===== config.mk =====
export PLATFORM = asap7
export DESIGN_NAME = axi_rs_chain
export DESIGN_NICKNAME = d
export VERILOG_FILES = /design/src/rtl/axi_rs_chain.sv
export SDC_FILE = /design/constraint.sdc
export NUM_CORES = 1
export LEC_CHECK = 0
export BUFFER_PORTS_ARGS = -buffer_cell BUFx2_ASAP7_75t_R
export CORE_ASPECT_RATIO = 1.4
export CORE_MARGIN = 2.5
export CORE_UTILIZATION = 60
export CORNER = TC
export DETAILED_ROUTE_END_ITERATION = 10
export HOLD_SLACK_MARGIN = 10.0
export PLACE_DENSITY = 0.86
export SETUP_SLACK_MARGIN = 20.0
export SLEW_MARGIN = 20
export SYNTH_ARGS = -nofsm -noshare
export SYNTH_HDL_FRONTEND = slang
export SYNTH_SLANG_ARGS = --single-unit

===== constraint.sdc =====
# times in ps, capacitances in fF
create_clock -name clk -period 800 [get_ports clk]
set_input_delay 120 -clock clk [delete_from_list [all_inputs] [get_ports clk]]
set_output_delay 120 -clock clk [all_outputs]
set_load 5 [all_outputs]

===== src/rtl/axi_rs_chain.sv =====
// axi_rs_chain: cascade of valid/ready register slices.
//   MODE 0 = combinational pass-through, 1 = forward (registered valid/data),
//   2 = backward (registered ready via skid), 3 = full (forward then backward).
// Ports:
//   clk, rst            : clock, asynchronous active-high reset
//   m_data/m_valid/m_ready : upstream beat interface (m_ready is an output)
//   s_data/s_valid/s_ready : downstream beat interface (s_ready is an input)
//   occ                 : number of beats currently held in slice registers
//   idle                : occ == 0 and no upstream beat offered

// One slice stage; MODE selects which halves exist (1..3 only).
module axi_rs_stage #(
  parameter int DW   = 64,
  parameter int MODE = 3
) (
  input  logic          clk,
  input  logic          rst,
  input  logic [DW-1:0] in_data,
  input  logic          in_valid,
  output logic          in_ready,
  output logic [DW-1:0] out_data,
  output logic          out_valid,
  input  logic          out_ready,
  output logic [1:0]    occ
);
  localparam bit HAS_FWD = (MODE == 1) || (MODE == 3);
  localparam bit HAS_BWD = (MODE == 2) || (MODE == 3);

  // Link between the forward half and the backward half.
  logic [DW-1:0] mid_data;
  logic          mid_valid, mid_ready;
  logic          f_occ, b_occ;

  if (HAS_FWD) begin : g_fwd
    logic          fv;
    logic [DW-1:0] fd;
    always_ff @(posedge clk or posedge rst) begin
      if (rst) begin
        fv <= 1'b0;
        fd <= '0;
      end else if (in_ready) begin
        fv <= in_valid;
        if (in_valid) fd <= in_data;
      end
    end
    assign in_ready  = ~fv | mid_ready;
    assign mid_valid = fv;
    assign mid_data  = fd;
    assign f_occ     = fv;
  end else begin : g_nofwd
    assign in_ready  = mid_ready;
    assign mid_valid = in_valid;
    assign mid_data  = in_data;
    assign f_occ     = 1'b0;
  end

  if (HAS_BWD) begin : g_bwd
    logic          sv;
    logic [DW-1:0] sd;
    // Skid fills only when a beat is accepted but cannot leave; while full,
    // upstream ready is low so fill and drain never coincide.
    always_ff @(posedge clk or posedge rst) begin
      if (rst) begin
        sv <= 1'b0;
        sd <= '0;
      end else if (sv && out_ready) begin
        sv <= 1'b0;
      end else if (mid_valid && !sv && !out_ready) begin
        sv <= 1'b1;
        sd <= mid_data;
      end
    end
    assign mid_ready = ~sv;
    assign out_valid = mid_valid | sv;
    assign out_data  = sv ? sd : mid_data;
    assign b_occ     = sv;
  end else begin : g_nobwd
    assign mid_ready = out_ready;
    assign out_valid = mid_valid;
    assign out_data  = mid_data;
    assign b_occ     = 1'b0;
  end

  assign occ = {1'b0, f_occ} + {1'b0, b_occ};
endmodule

module axi_rs_chain #(
  parameter int DW     = 64,
  parameter int STAGES = 1,
  parameter int MODE   = 3
) (
  input  logic          clk,
  input  logic          rst,
  input  logic [DW-1:0] m_data,
  input  logic          m_valid,
  output logic          m_ready,
  output logic [DW-1:0] s_data,
  output logic          s_valid,
  input  logic          s_ready,
  output logic [4:0]    occ,
  output logic          idle
);
  if (MODE == 0) begin : g_pass
    assign s_data  = m_data;
    assign s_valid = m_valid;
    assign m_ready = s_ready;
    assign occ     = 5'd0;
    logic unused_clk_rst;
    assign unused_clk_rst = clk ^ rst;
  end else begin : g_chain
    logic [STAGES-1:0][1:0] st_occ;
    logic [4:0]             occ_sum;

    // Per-stage link signals live in each generate block so the valid and
    // ready chains are separate nets rather than one self-referencing vector.
    for (genvar i = 0; i < STAGES; i++) begin : g_st
      logic [DW-1:0] id, od;
      logic          iv, ir, ov, orr;
      logic [1:0]    so;
      if (i == 0) begin : g_head
        assign id = m_data;
        assign iv = m_valid;
      end else begin : g_link
        assign id = g_st[i-1].od;
        assign iv = g_st[i-1].ov;
      end
      if (i == STAGES-1) begin : g_tail
        assign orr = s_ready;
      end else begin : g_next
        assign orr = g_st[i+1].ir;
      end
      axi_rs_stage #(.DW(DW), .MODE(MODE)) u_stage (
        .clk      (clk),
        .rst      (rst),
        .in_data  (id),
        .in_valid (iv),
        .in_ready (ir),
        .out_data (od),
        .out_valid(ov),
        .out_ready(orr),
        .occ      (so)
      );
      assign st_occ[i] = so;
    end

    assign m_ready = g_st[0].ir;
    assign s_data  = g_st[STAGES-1].od;
    assign s_valid = g_st[STAGES-1].ov;

    always_comb begin
      occ_sum = '0;
      for (int i = 0; i < STAGES; i++) occ_sum = occ_sum + 5'(st_occ[i]);
    end
    assign occ = occ_sum;
  end

  assign idle = (occ == 5'd0) & ~m_valid;
endmodule


==> qor.csv, run 1 <==
stage;metric;value;unit
timing;period_needed;455;ps
clock_tree;cts_buffers;17;
timing;fin_crit_sh;56.9;%
finish;layout_commonest_cell;BUFx2;
global_routing;grt_max_degree;133;
run_status;outcome;completed;
timing;hold_viol_final;0;
pwr;p_per_area;5350;mW/mm2
finish;postLayoutCellArea;115;um2
placement;pre_cts_slack;414;ps
drt;wl_m3;1030;um
floorplanning;die_y;19.9;um
clock_tree;clock_sinks;130;
finish;drive_gt1_share;37.2;%
global_routing;grt_use_total;8.14;%
finish;area_delta_synth_final;20.7;%
placement;dpl_cell_area;109;um2
hold_path;min_path_cells;2;
placement;placed_cells;910;
clock_tree;clk_latency;84;ps
timing;finClkSkew;4.85;ps
placement;hpwl;1460;um
worst_setup_path;worstPathArrival;335;ps
clock_tree;path_clk_slew;15;ps
floorplanning;ioPinCount;140;
synthesis;synth.distinct_cells;20;
finish;nets;893;
floorplanning;row_count;54;
worst_setup_path;timing.rr.start;g_chain.g_st[0].u_stage.b_occ;
hold_path;hp-start;m_data[39];
synthesis;yosys_warnings;1;
worst_setup_path;worst_r2r_path_depth;5;
pwr;p_leak;78.4;nW
worst_setup_path;worst_setup_path_end_kind;output pin;
worst_setup_path;startpoint_type;flip-flop;
placement;portBuffers;136;
timing;max_freq;2200;MHz
finish;fin_util;74.8;%
synthesis;syn_area_per_cell;0.162;um2
floorplanning;core;154;um2
clock_tree;clockBufferDepth;2;
timing;worstMarginPinSlew;240;ps
clock_tree;cts_root_buf;BUFx4;
clock_tree;htreeDepth;4;
pwr;finalPower;0.617;mW
hold_path;holdPathEnd;g_chain.g_st[0].u_stage.g_fwd.fd[39];
drt;drtAntennaViolNets;0;
synthesis;ys_seq_area_share;51.5;%
timing;rsz0062_at_grt;no;
global_routing;grt_pass1_vias;6185;
synthesis;ys_seq_elements;130;
drt;drcViolationCount;0;
drt;drt_wl_total;2130;um
timing;drv_slew;0;
drt;vias;6616;
clock_tree;cts_tree;done;
finish;diodes;0;
hold_path;hp-class;input port to flip-flop;
drt;first_iter_violations;218;
floorplanning;initial_utilization;62.0;%
pwr;ir_worst_vdd;2290;uV
drt;wl_per_cell;2.25;um
timing;hold_slack;58.9;ps
clock_tree;cts_setup_buffers;0;
drt;drt_pre_antenna_iters;4;
drt;wl_m2;654;um
global_routing;grt_first_pass_wirelength;3280;um
floorplanning;dieArea;313;um2
clock_tree;holdBufCountCts;0;
floorplanning;die_x;15.7;um
timing;slew_headroom;24.9;%
synthesis;synth.area.top_cells;DFFASRHQNx1, AOI21x1, AND4x1, OA21x2, AND2x2;
synthesis;synthCells;589;
drt;viasPerCell;7.01;
worst_setup_path;critPathRequiredTime;680;ps
timing;setup-violations-final;0;
finish;final_cell_mix;BUFx2, DFFASRHQNx1, TIEHIx1;
worst_setup_path;critical_path_class;flip-flop to output pin;
synthesis;synth_area;95.7;um2
timing;setup_tns;0;ps
clock_tree;cts_resized;0;
finish;fillers;789;
synthesis;netlist.area_leader.share;51.5;%
synthesis;yosys.area.top_type;DFFASRHQNx1;
worst_setup_path;reg2reg_slack;446;ps
flow_run;drv_cap;0;
timing;setup_ws;345;ps
placement;place_congestion;0.553;
worst_setup_path;crit_path_max_fanout;132;
global_routing;grt_remaining_overflow;0;
drt;dr_wl_m4;289;um
worst_setup_path;reg2reg_to;g_chain.g_st[0].u_stage.g_fwd.fd[21];
finish;fin_cells;944;
## synth_stat cells (all sizes together)
cell	number
OAI21	1
AOI21	128
BUF	60
OR2	1
NAND2	65
TIEHI	1
DFFASRHQN	130
NOR2	2
AND2	65
OA21	64
OR3	1
XOR2	1
AND4	64
INV	5
TIELO	1
## layout make-up
cell class / instances / area, um2 / share of cell area (%)
clock buffers: 28 / 5.07 / 4.39
tie cells: 133 / 5.82 / 5.04
well taps: 108 / 3.15 / 2.73
repair buffers: 146 / 11.7 / 10.1
multi-input cells: 392 / 40.0 / 34.6
clock inverters: 2 / 0.146 / 0.126
flip-flops and latches: 130 / 49.3 / 42.7
inverters: 5 / 0.306 / 0.265
## worst max path at each step
| stage | from | endpoint | slack [ps] | cells past startpoint |
|---|---|---|---|---|
| 6_report | g_chain.g_st[0].u_stage.b_occ | s_data[25] | 345 | 4 |
| 5_1_grt | g_chain.g_st[0].u_stage.b_occ | s_data[25] | 316 | 4 |
| 4_1_cts | g_chain.g_st[0].u_stage.b_occ | s_data[18] | 326 | 3 |
| 3_5_place_dp | g_chain.g_st[0].u_stage.b_occ | s_data[18] | 414 | 3 |
| 3_3_place_gp | g_chain.g_st[0].u_stage.b_occ | s_data[11] | 417 | 3 |
| 2_1_floorplan | rst | g_chain.g_st[0].u_stage.b_occ | 330 | 1 |
## power breakdown
part / internal, mW / switching, mW / total (mW) / leakage, nW
Clock: 0.128 / 0.0718 / 0.200 / 7.50
Combinational: 0.0672 / 0.0955 / 0.163 / 46.1
Sequential: 0.220 / 0.0342 / 0.255 / 24.8
Total: 0.416 / 0.202 / 0.617 / 78.4
## critical path, stage by stage, from the launching register on
cell,delay [ps]
DFFASRHQNx1,71
BUFx6f,66
AND2x2,51
AOI21x1,13
BUFx2,31
## logic make-up (layout without fill, tap and decap cells)
group	count (synthesis)	in the layout	share of synthesized area [%]
AOI/OAI and AO/OA	193	193	22.6
xor gates and xnor gates	1	1	0.168
buffers and inverters	65	181	6.61
DFF	130	130	51.5
other	2	133	0.0914
and+or+nand+nor	198	198	19.1
## routing by layer
layer / track usage (%) / vias up / share of wire, %
M7: 0 / - / 0
M6: 0 / 0 / 0
M5: 3.83 / 0 / 7.3
M2: 16.0 / 3666 / 31
M3: 15.7 / 480 / 48
M1: - / 2370 / -
M4: 4.59 / 100 / 14
## flip-flops by register name, summed over array words and instances, names as in the netlist
register,flops
g_chain.g_st.u_stage.g_fwd.fd,64
g_chain.g_st.u_stage.g_bwd.sd,64
g_chain.g_st.u_stage.f_occ,1
g_chain.g_st.u_stage.b_occ,1
No activity file was read; power rests on OpenSTA's default activity.
==> run 2: changes to the inputs <==
--- a/config.mk
+++ b/config.mk
@@ -8,11 +8,11 @@
 export BUFFER_PORTS_ARGS = -buffer_cell BUFx2_ASAP7_75t_R
 export CORE_ASPECT_RATIO = 1.4
 export CORE_MARGIN = 2.5
-export CORE_UTILIZATION = 60
+export CORE_UTILIZATION = 57
 export CORNER = TC
 export DETAILED_ROUTE_END_ITERATION = 10
 export HOLD_SLACK_MARGIN = 10.0
-export PLACE_DENSITY = 0.86
+export PLACE_DENSITY = 0.83
 export SETUP_SLACK_MARGIN = 20.0
 export SLEW_MARGIN = 20
 export SYNTH_ARGS = -nofsm -noshare
==> constraint.sdc (replaced) <==
# times in ps, capacitances in fF
create_clock -name clk -period 460 [get_ports clk]
set_input_delay 69 -clock clk [delete_from_list [all_inputs] [get_ports clk]]
set_output_delay 69 -clock clk [all_outputs]
set_load 5 [all_outputs]
==> qor.csv, run 2 (synthesis gave the netlist of run 1 again) <==
stage;metric;value;unit;change
finish;diodes;0;;unchanged
pwr;p_int;0.746;mW;was 0.416 mW
worst_setup_path;slowest_stage;DFFASRHQNx1;;unchanged
finish;drive_gt1_share;41.8;%;was 37.2%
clock_tree;clk_latency;83;ps;was 84 ps
timing;finClkSkew;5.04;ps;was 4.85 ps
clock_tree;cts_setup_buffers;0;;unchanged
timing;hold_viol_final;0;;unchanged
finish;top_regs;g_chain.g_st.u_stage.g_bwd.sd x64, g_chain.g_st.u_stage.g_fwd.fd x64;;unchanged
pwr;p_leak;82.8;nW;was 78.4 nW
clock_tree;cts_root_buf;BUFx4;;unchanged
finish;multiInputGateArea;40.2;um2;was 40.0 um2
drt;drt_pre_antenna_iters;4;;unchanged
pwr;p_switching;0.359;mW;was 0.202 mW
worst_setup_path;cp_num_buf_inv;2;;unchanged
worst_setup_path;worst_setup_path_end_kind;output pin;;unchanged
clock_tree;clock_sinks;130;;unchanged
drt;first_iter_violations;204;;was 218
placement;pre_cts_slack;133;ps;was 414 ps
drt;drt_wl_total;2150;um;was 2130 um
timing;max_freq;2320;MHz;
run_status;outcome;completed;;unchanged
global_routing;grt_remaining_overflow;0;;unchanged
global_routing;grt_use_total;8.00;%;was 8.14%
finish;nets;957;;was 893
drt;wl_per_cell;2.12;um;was 2.25 um
pwr;clockPowerShare;33.7;%;was 32.4%
pwr;finalPower;1.11;mW;was 0.617 mW
placement;place_congestion;0.546;;was 0.553
worst_setup_path;cpLargestDelayFamily;buffers and inverters;;unchanged
floorplanning;ioPinCount;140;;unchanged
global_routing;grt_max_degree;133;;unchanged
worst_setup_path;critPathRequiredTime;391;ps;was 680 ps
finish;layout_commonest_cell;BUFx2;;unchanged
pwr;swShare;32.5;%;was 32.6%
drt;drtAntennaViolNets;0;;unchanged
floorplanning;die_x;16.0;um;was 15.7 um
worst_setup_path;cp-endpoint;s_data[33];;was s_data[25]
worst_setup_path;crit_path_max_fanout;132;;unchanged
drt;viasPerCell;6.81;;was 7.01
finish;area_delta_synth_final;25.8;%;was 20.7%
clock_tree;cts_buffers;17;;unchanged
hold_path;hp-class;input port to async pin;;was input port to flip-flop
clock_tree;cts_tree;done;;unchanged
clock_tree;htreeDepth;4;;unchanged
worst_setup_path;critical_path_class;flip-flop to output pin;;unchanged
floorplanning;core;165;um2;was 154 um2
timing;setup_tns;0;ps;unchanged
finish;fin_util;73.0;%;was 74.8%
timing;fin_crit_sh;93.8;%;
pwr;seqPwrFrac;40.0;%;was 41.3%
floorplanning;row_count;56;;was 54
worst_setup_path;reg2reg_to;g_chain.g_st[0].u_stage.g_fwd.fd[19];;was g_chain.g_st[0].u_stage.g_fwd.fd[21]
pwr;ir_worst_vdd;5510;uV;was 2290 uV
timing;setup_ws;28.5;ps;was 345 ps
global_routing;use_m2;16.5;%;was 16.0%
global_routing;grt_first_pass_wirelength;3370;um;was 3280 um
global_routing;grt_most_used_layer;M2;;unchanged
worst_setup_path;worstPathArrival;363;ps;was 335 ps
global_routing;use_m3;15.6;%;was 15.7%
finish;fillers;781;;was 789
worst_setup_path;crit_chain;BUFx6f > AND2x2 > AOI21x1 > BUFx2;;unchanged
drt;vias;6905;;was 6616
placement;dpl_cell_area;110;um2;was 109 um2
timing;drv_slew;0;;unchanged
clock_tree;path_clk_slew;14;ps;was 15 ps
placement;hpwl;1460;um;about the same
worst_setup_path;cp_slowest_stage_delay;71;ps;about the same
worst_setup_path;reg2reg_slack;122;ps;was 446 ps
pwr;power_frac_comb;26.3;%;was 26.4%
worst_setup_path;timing.rr.start;g_chain.g_st[0].u_stage.b_occ;;unchanged
drt;drcViolationCount;0;;unchanged
floorplanning;die_y;20.3;um;was 19.9 um
floorplanning;dieArea;324;um2;was 313 um2
timing;worstMarginPinSlew;269;ps;was 240 ps
pwr;p_per_area;9180;mW/mm2;was 5350 mW/mm2
worst_setup_path;startpoint_type;flip-flop;;unchanged
clock_tree;clockBufferDepth;2;;unchanged
timing;slew_headroom;16.0;%;was 24.9%
placement;portBuffers;136;;unchanged
flow_run;drv_cap;0;;unchanged
timing;period_needed;432;ps;
worst_setup_path;worst_r2r_path_depth;5;;unchanged
global_routing;grt_pass1_vias;6357;;was 6185
worst_setup_path;cp-startpoint;g_chain.g_st[0].u_stage.b_occ;;unchanged
worst_setup_path;path_depth;4;;unchanged
finish;seqCellArea;49.3;um2;unchanged
global_routing;m4_usage;4.21;%;was 4.59%
finish;postLayoutCellArea;120;um2;was 115 um2
timing;rsz0062_at_grt;no;;unchanged
floorplanning;initial_utilization;58.0;%;was 62.0%
timing;setup-violations-final;0;;unchanged
finish;final_cell_mix;BUFx2, DFFASRHQNx1, TIEHIx1;;unchanged
-- run 2: how the worst min path moves through the flow --
stage	from	to	slack, ps	depth (start not counted)
floorplan	g_chain.g_st[0].u_stage.g_bwd.sd[39]	g_chain.g_st[0].u_stage.g_bwd.sd[39]	59	1
detailed placement	g_chain.g_st[0].u_stage.g_bwd.sd[47]	g_chain.g_st[0].u_stage.g_bwd.sd[47]	61	1
finish	rst	g_chain.g_st[0].u_stage.g_fwd.fd[15]	15	2
CTS	m_data[1]	g_chain.g_st[0].u_stage.g_fwd.fd[1]	10	2
global placement	g_chain.g_st[0].u_stage.g_bwd.sd[48]	g_chain.g_st[0].u_stage.g_bwd.sd[48]	61	1
global route	rst	g_chain.g_st[0].u_stage.g_fwd.fd[15]	15	2
-- run 2: area by class of cell --
cell class                      count  share of cell area [%]
Tap cell                          112                    2.71
Clock inverter                      4                   0.279
Tie cell                          133                    4.83
Multi-Input combinational cell    392                    33.4
Inverter                            5                   0.254
Sequential cell                   130                    40.9
Timing Repair Buffer              210                    13.2
Clock buffer                       28                    4.46
-- run 2: power groups by stage --
stage | combinational, mW | sequential [mW] | clock, mW
after floorplan | 0.233 | 0.442 | 0
after global placement | 0.278 | 0.445 | 0
after detailed placement | 0.282 | 0.447 | 0
after CTS | 0.292 | 0.441 | 0.375
after global routing | 0.305 | 0.445 | 0.386
final | 0.291 | 0.442 | 0.372
-- run 2: through the flow --
stage | std cells | hold WS [ps]
after floorplan | 720 | 59.0
after global placement | 917 | 60.5
after detailed placement | 917 | 60.9
after CTS | 1012 | 10.1
after global routing | 1014 | 15.5
final | 1014 | 14.7
-- run 2: worst reg2reg max path, stage delays in order, from the launching register on --
cell         delay (ps)
DFFASRHQNx1          69
BUFx6f               72
OAI21x1              42
BUFx6f               55
NAND2x1              55
OA21x2               26
-- run 2: repair_timing --
item / 4_1_cts / 5_1_grt
hold buffers: 63 / 2
gates resized for setup: 0 / 3
endpoints found under the hold margin: 63 / 2
setup endpoints to repair: 0 / 13
-- run 2: metal layers --
| layer | vias up | wire [um] |
|---|---|---|
| M1 | 2500 | - |
| M2 | 3800 | 684 |
| M3 | 494 | 1060 |
| M4 | 111 | 284 |
| M5 | 0 | 120 |
| M6 | 0 | 0 |
| M7 | - | 0 |
==> run 3: changes to the inputs <==
--- a/config.mk
+++ b/config.mk
@@ -5,7 +5,7 @@
 export SDC_FILE = /design/constraint.sdc
 export NUM_CORES = 1
 export LEC_CHECK = 0
-export BUFFER_PORTS_ARGS = -buffer_cell BUFx2_ASAP7_75t_R
+export BUFFER_PORTS_ARGS = -buffer_cell BUFx4_ASAP7_75t_R
 export CORE_ASPECT_RATIO = 1.4
 export CORE_MARGIN = 2.5
 export CORE_UTILIZATION = 57
==> qor.csv, run 3 (synthesis gave the netlist of run 1 again) <==
stage;metric;value;unit;change
placement;dpl_cell_area;114;um2;was 110 um2
clock_tree;clock_sinks;130;;unchanged
timing;drv_slew;0;;unchanged
timing;max_freq;2370;MHz;was 2320 MHz
finish;final_cell_mix;BUFx4, DFFASRHQNx1, TIEHIx1;;was BUFx2, DFFASRHQNx1, TIEHIx1
worst_setup_path;cp_slowest_stage_delay;71;ps;about the same
placement;portBuffers;136;;unchanged
drt;first_iter_violations;218;;was 204
finish;area_delta_synth_final;24.6;%;was 25.8%
timing;hold_viol_final;0;;unchanged
clock_tree;path_clk_slew;14;ps;about the same
worst_setup_path;cp_num_buf_inv;2;;unchanged
clock_tree;htreeDepth;4;;unchanged
timing;period_needed;421;ps;was 432 ps
drt;vias;6582;;was 6905
drt;drcViolationCount;0;;unchanged
timing;setup-violations-final;0;;unchanged
global_routing;grt_first_pass_wirelength;3270;um;was 3370 um
finish;postLayoutCellArea;119;um2;was 120 um2
placement;placed_cells;917;;unchanged
clock_tree;cts_setup_buffers;0;;unchanged
clock_tree;cts_buffers;17;;unchanged
worst_setup_path;startpoint_type;flip-flop;;unchanged
worst_setup_path;crit_path_max_fanout;132;;unchanged
worst_setup_path;critical_path_class;flip-flop to output pin;;unchanged
flow_run;drv_cap;0;;unchanged
finish;top_regs;g_chain.g_st.u_stage.g_bwd.sd x64, g_chain.g_st.u_stage.g_fwd.fd x64;;unchanged
worst_setup_path;critPathRequiredTime;391;ps;about the same
floorplanning;row_count;56;;unchanged
pwr;ir_worst_vdd;5760;uV;was 5510 uV
finish;fillers;825;;was 781
floorplanning;dieArea;324;um2;unchanged
timing;setup_tns;0;ps;unchanged
drt;wl_per_cell;2.21;um;was 2.12 um
timing;fin_crit_sh;91.6;%;was 93.8%
run_status;outcome;completed;;unchanged
timing;worstMarginPinSlew;246;ps;was 269 ps
floorplanning;core;165;um2;unchanged
placement;place_congestion;0.550;;was 0.546
pwr;p_leak;85.4;nW;was 82.8 nW
floorplanning;die_y;20.3;um;unchanged
timing;rsz0062_at_grt;no;;unchanged
pwr;p_per_area;9250;mW/mm2;was 9180 mW/mm2
finish;nets;894;;was 957
floorplanning;ioPinCount;140;;unchanged
clock_tree;cts_root_buf;BUFx4;;unchanged
global_routing;grt_remaining_overflow;0;;unchanged
finish;fin_cells;949;;was 1014
floorplanning;initial_utilization;58.0;%;unchanged
worst_setup_path;worst_setup_path_end_kind;output pin;;unchanged
floorplanning;die_x;16.0;um;unchanged
worst_setup_path;slowest_stage;DFFASRHQNx1;;unchanged
global_routing;grt_max_degree;133;;unchanged
finish;drive_gt1_share;37.3;%;was 41.8%
drt;drt_wl_total;2100;um;was 2150 um
finish;diodes;0;;unchanged
drt;drt_pre_antenna_iters;4;;unchanged
worst_setup_path;crit_chain;BUFx6f > AND2x2 > AOI21x1 > BUFx4;;was BUFx6f > AND2x2 > AOI21x1 > BUFx2
hold_path;hp-class;input port to flip-flop;;was input port to async pin
clock_tree;clk_latency;84;ps;was 83 ps
worst_setup_path;worstPathArrival;352;ps;was 363 ps
finish;layout_commonest_cell;BUFx4;;was BUFx2
clock_tree;cts_tree;done;;unchanged
placement;hpwl;1440;um;was 1460 um
clock_tree;clockBufferDepth;2;;unchanged
drt;drtAntennaViolNets;0;;unchanged
global_routing;grt_pass1_vias;6186;;was 6357
global_routing;grt_use_total;7.80;%;was 8.00%
pwr;finalPower;1.10;mW;was 1.11 mW
timing;slew_headroom;23.2;%;was 16.0%
drt;viasPerCell;6.94;;was 6.81
timing;finClkSkew;6.47;ps;was 5.04 ps
worst_setup_path;cpLargestDelayFamily;buffers and inverters;;unchanged
## run 3: cell count changes in the layout (fill, tap and decap cells not counted)
cell,before,now
BUFx4,1,137
BUFx2,202,5
INVx4,3,0
AND2x4,3,0
AND2x2,62,65
BUFx10,23,22
## run 3: what timing repair did
item / in CTS / in global routing
gates resized for setup: 0 / 0
hold buffers: 0 / 2
endpoints found under the hold margin: 0 / 2
## run 3: through the flow
step | worst slack [ps] | hold WS, ps | utilization, %
6_report | 38.5 | 14.2 | 72.3
5_1_grt | 39.4 | 10.3 | 72.3
4_1_cts | 61.0 | 13.7 | 72.2
3_5_place_dp | 142 | 61.1 | 69.0
3_3_place_gp | 145 | 60.6 | 69.0
2_1_floorplan | 40.8 | 59.0 | -
## run 3: layer usage
metal	track usage, %	vias to the layer above	routed length [um]
M7	0	-	0
M2	15.9	3650	673
M4	4.17	100	275
M1	-	2372	-
M3	15.0	456	1010
M5	3.37	4	137
M6	0	0	0
## run 3: layout make-up
type	instances	area (um2)	share of cell area [%]
repair buffers	147	15.2	12.8
tie cells	133	5.82	4.88
clock buffers	29	5.31	4.45
inverters	5	0.306	0.257
well taps	112	3.27	2.74
flip-flops and latches	130	49.3	41.3
clock inverters	1	0.0729	0.0611
multi-input cells	392	40.0	33.5
## run 3: power breakdown
| group | switching, mW | internal [mW] |
|---|---|---|
| clock | 0.123 | 0.233 |
| sequential | 0.0584 | 0.383 |
| combinational | 0.165 | 0.140 |
| total | 0.347 | 0.756 |
## run 3: final timing paths
kind                            slack [ps]  cells after the start                                   end                                 start
worst max-delay path                    39                      4                            s_data[15]         g_chain.g_st[0].u_stage.b_occ
worst min-delay path                    14                      2  g_chain.g_st[0].u_stage.g_fwd.fd[39]                            m_data[39]
worst max register to register         106                      5  g_chain.g_st[0].u_stage.g_fwd.fd[15]         g_chain.g_st[0].u_stage.b_occ
worst min register to register          61                      1  g_chain.g_st[0].u_stage.g_bwd.sd[29]  g_chain.g_st[0].u_stage.g_bwd.sd[29]
max in group asynchronous              290                      3  g_chain.g_st[0].u_stage.g_bwd.sd[53]                                   rst
min in group asynchronous               26                      2  g_chain.g_st[0].u_stage.g_bwd.sd[16]                                   rst
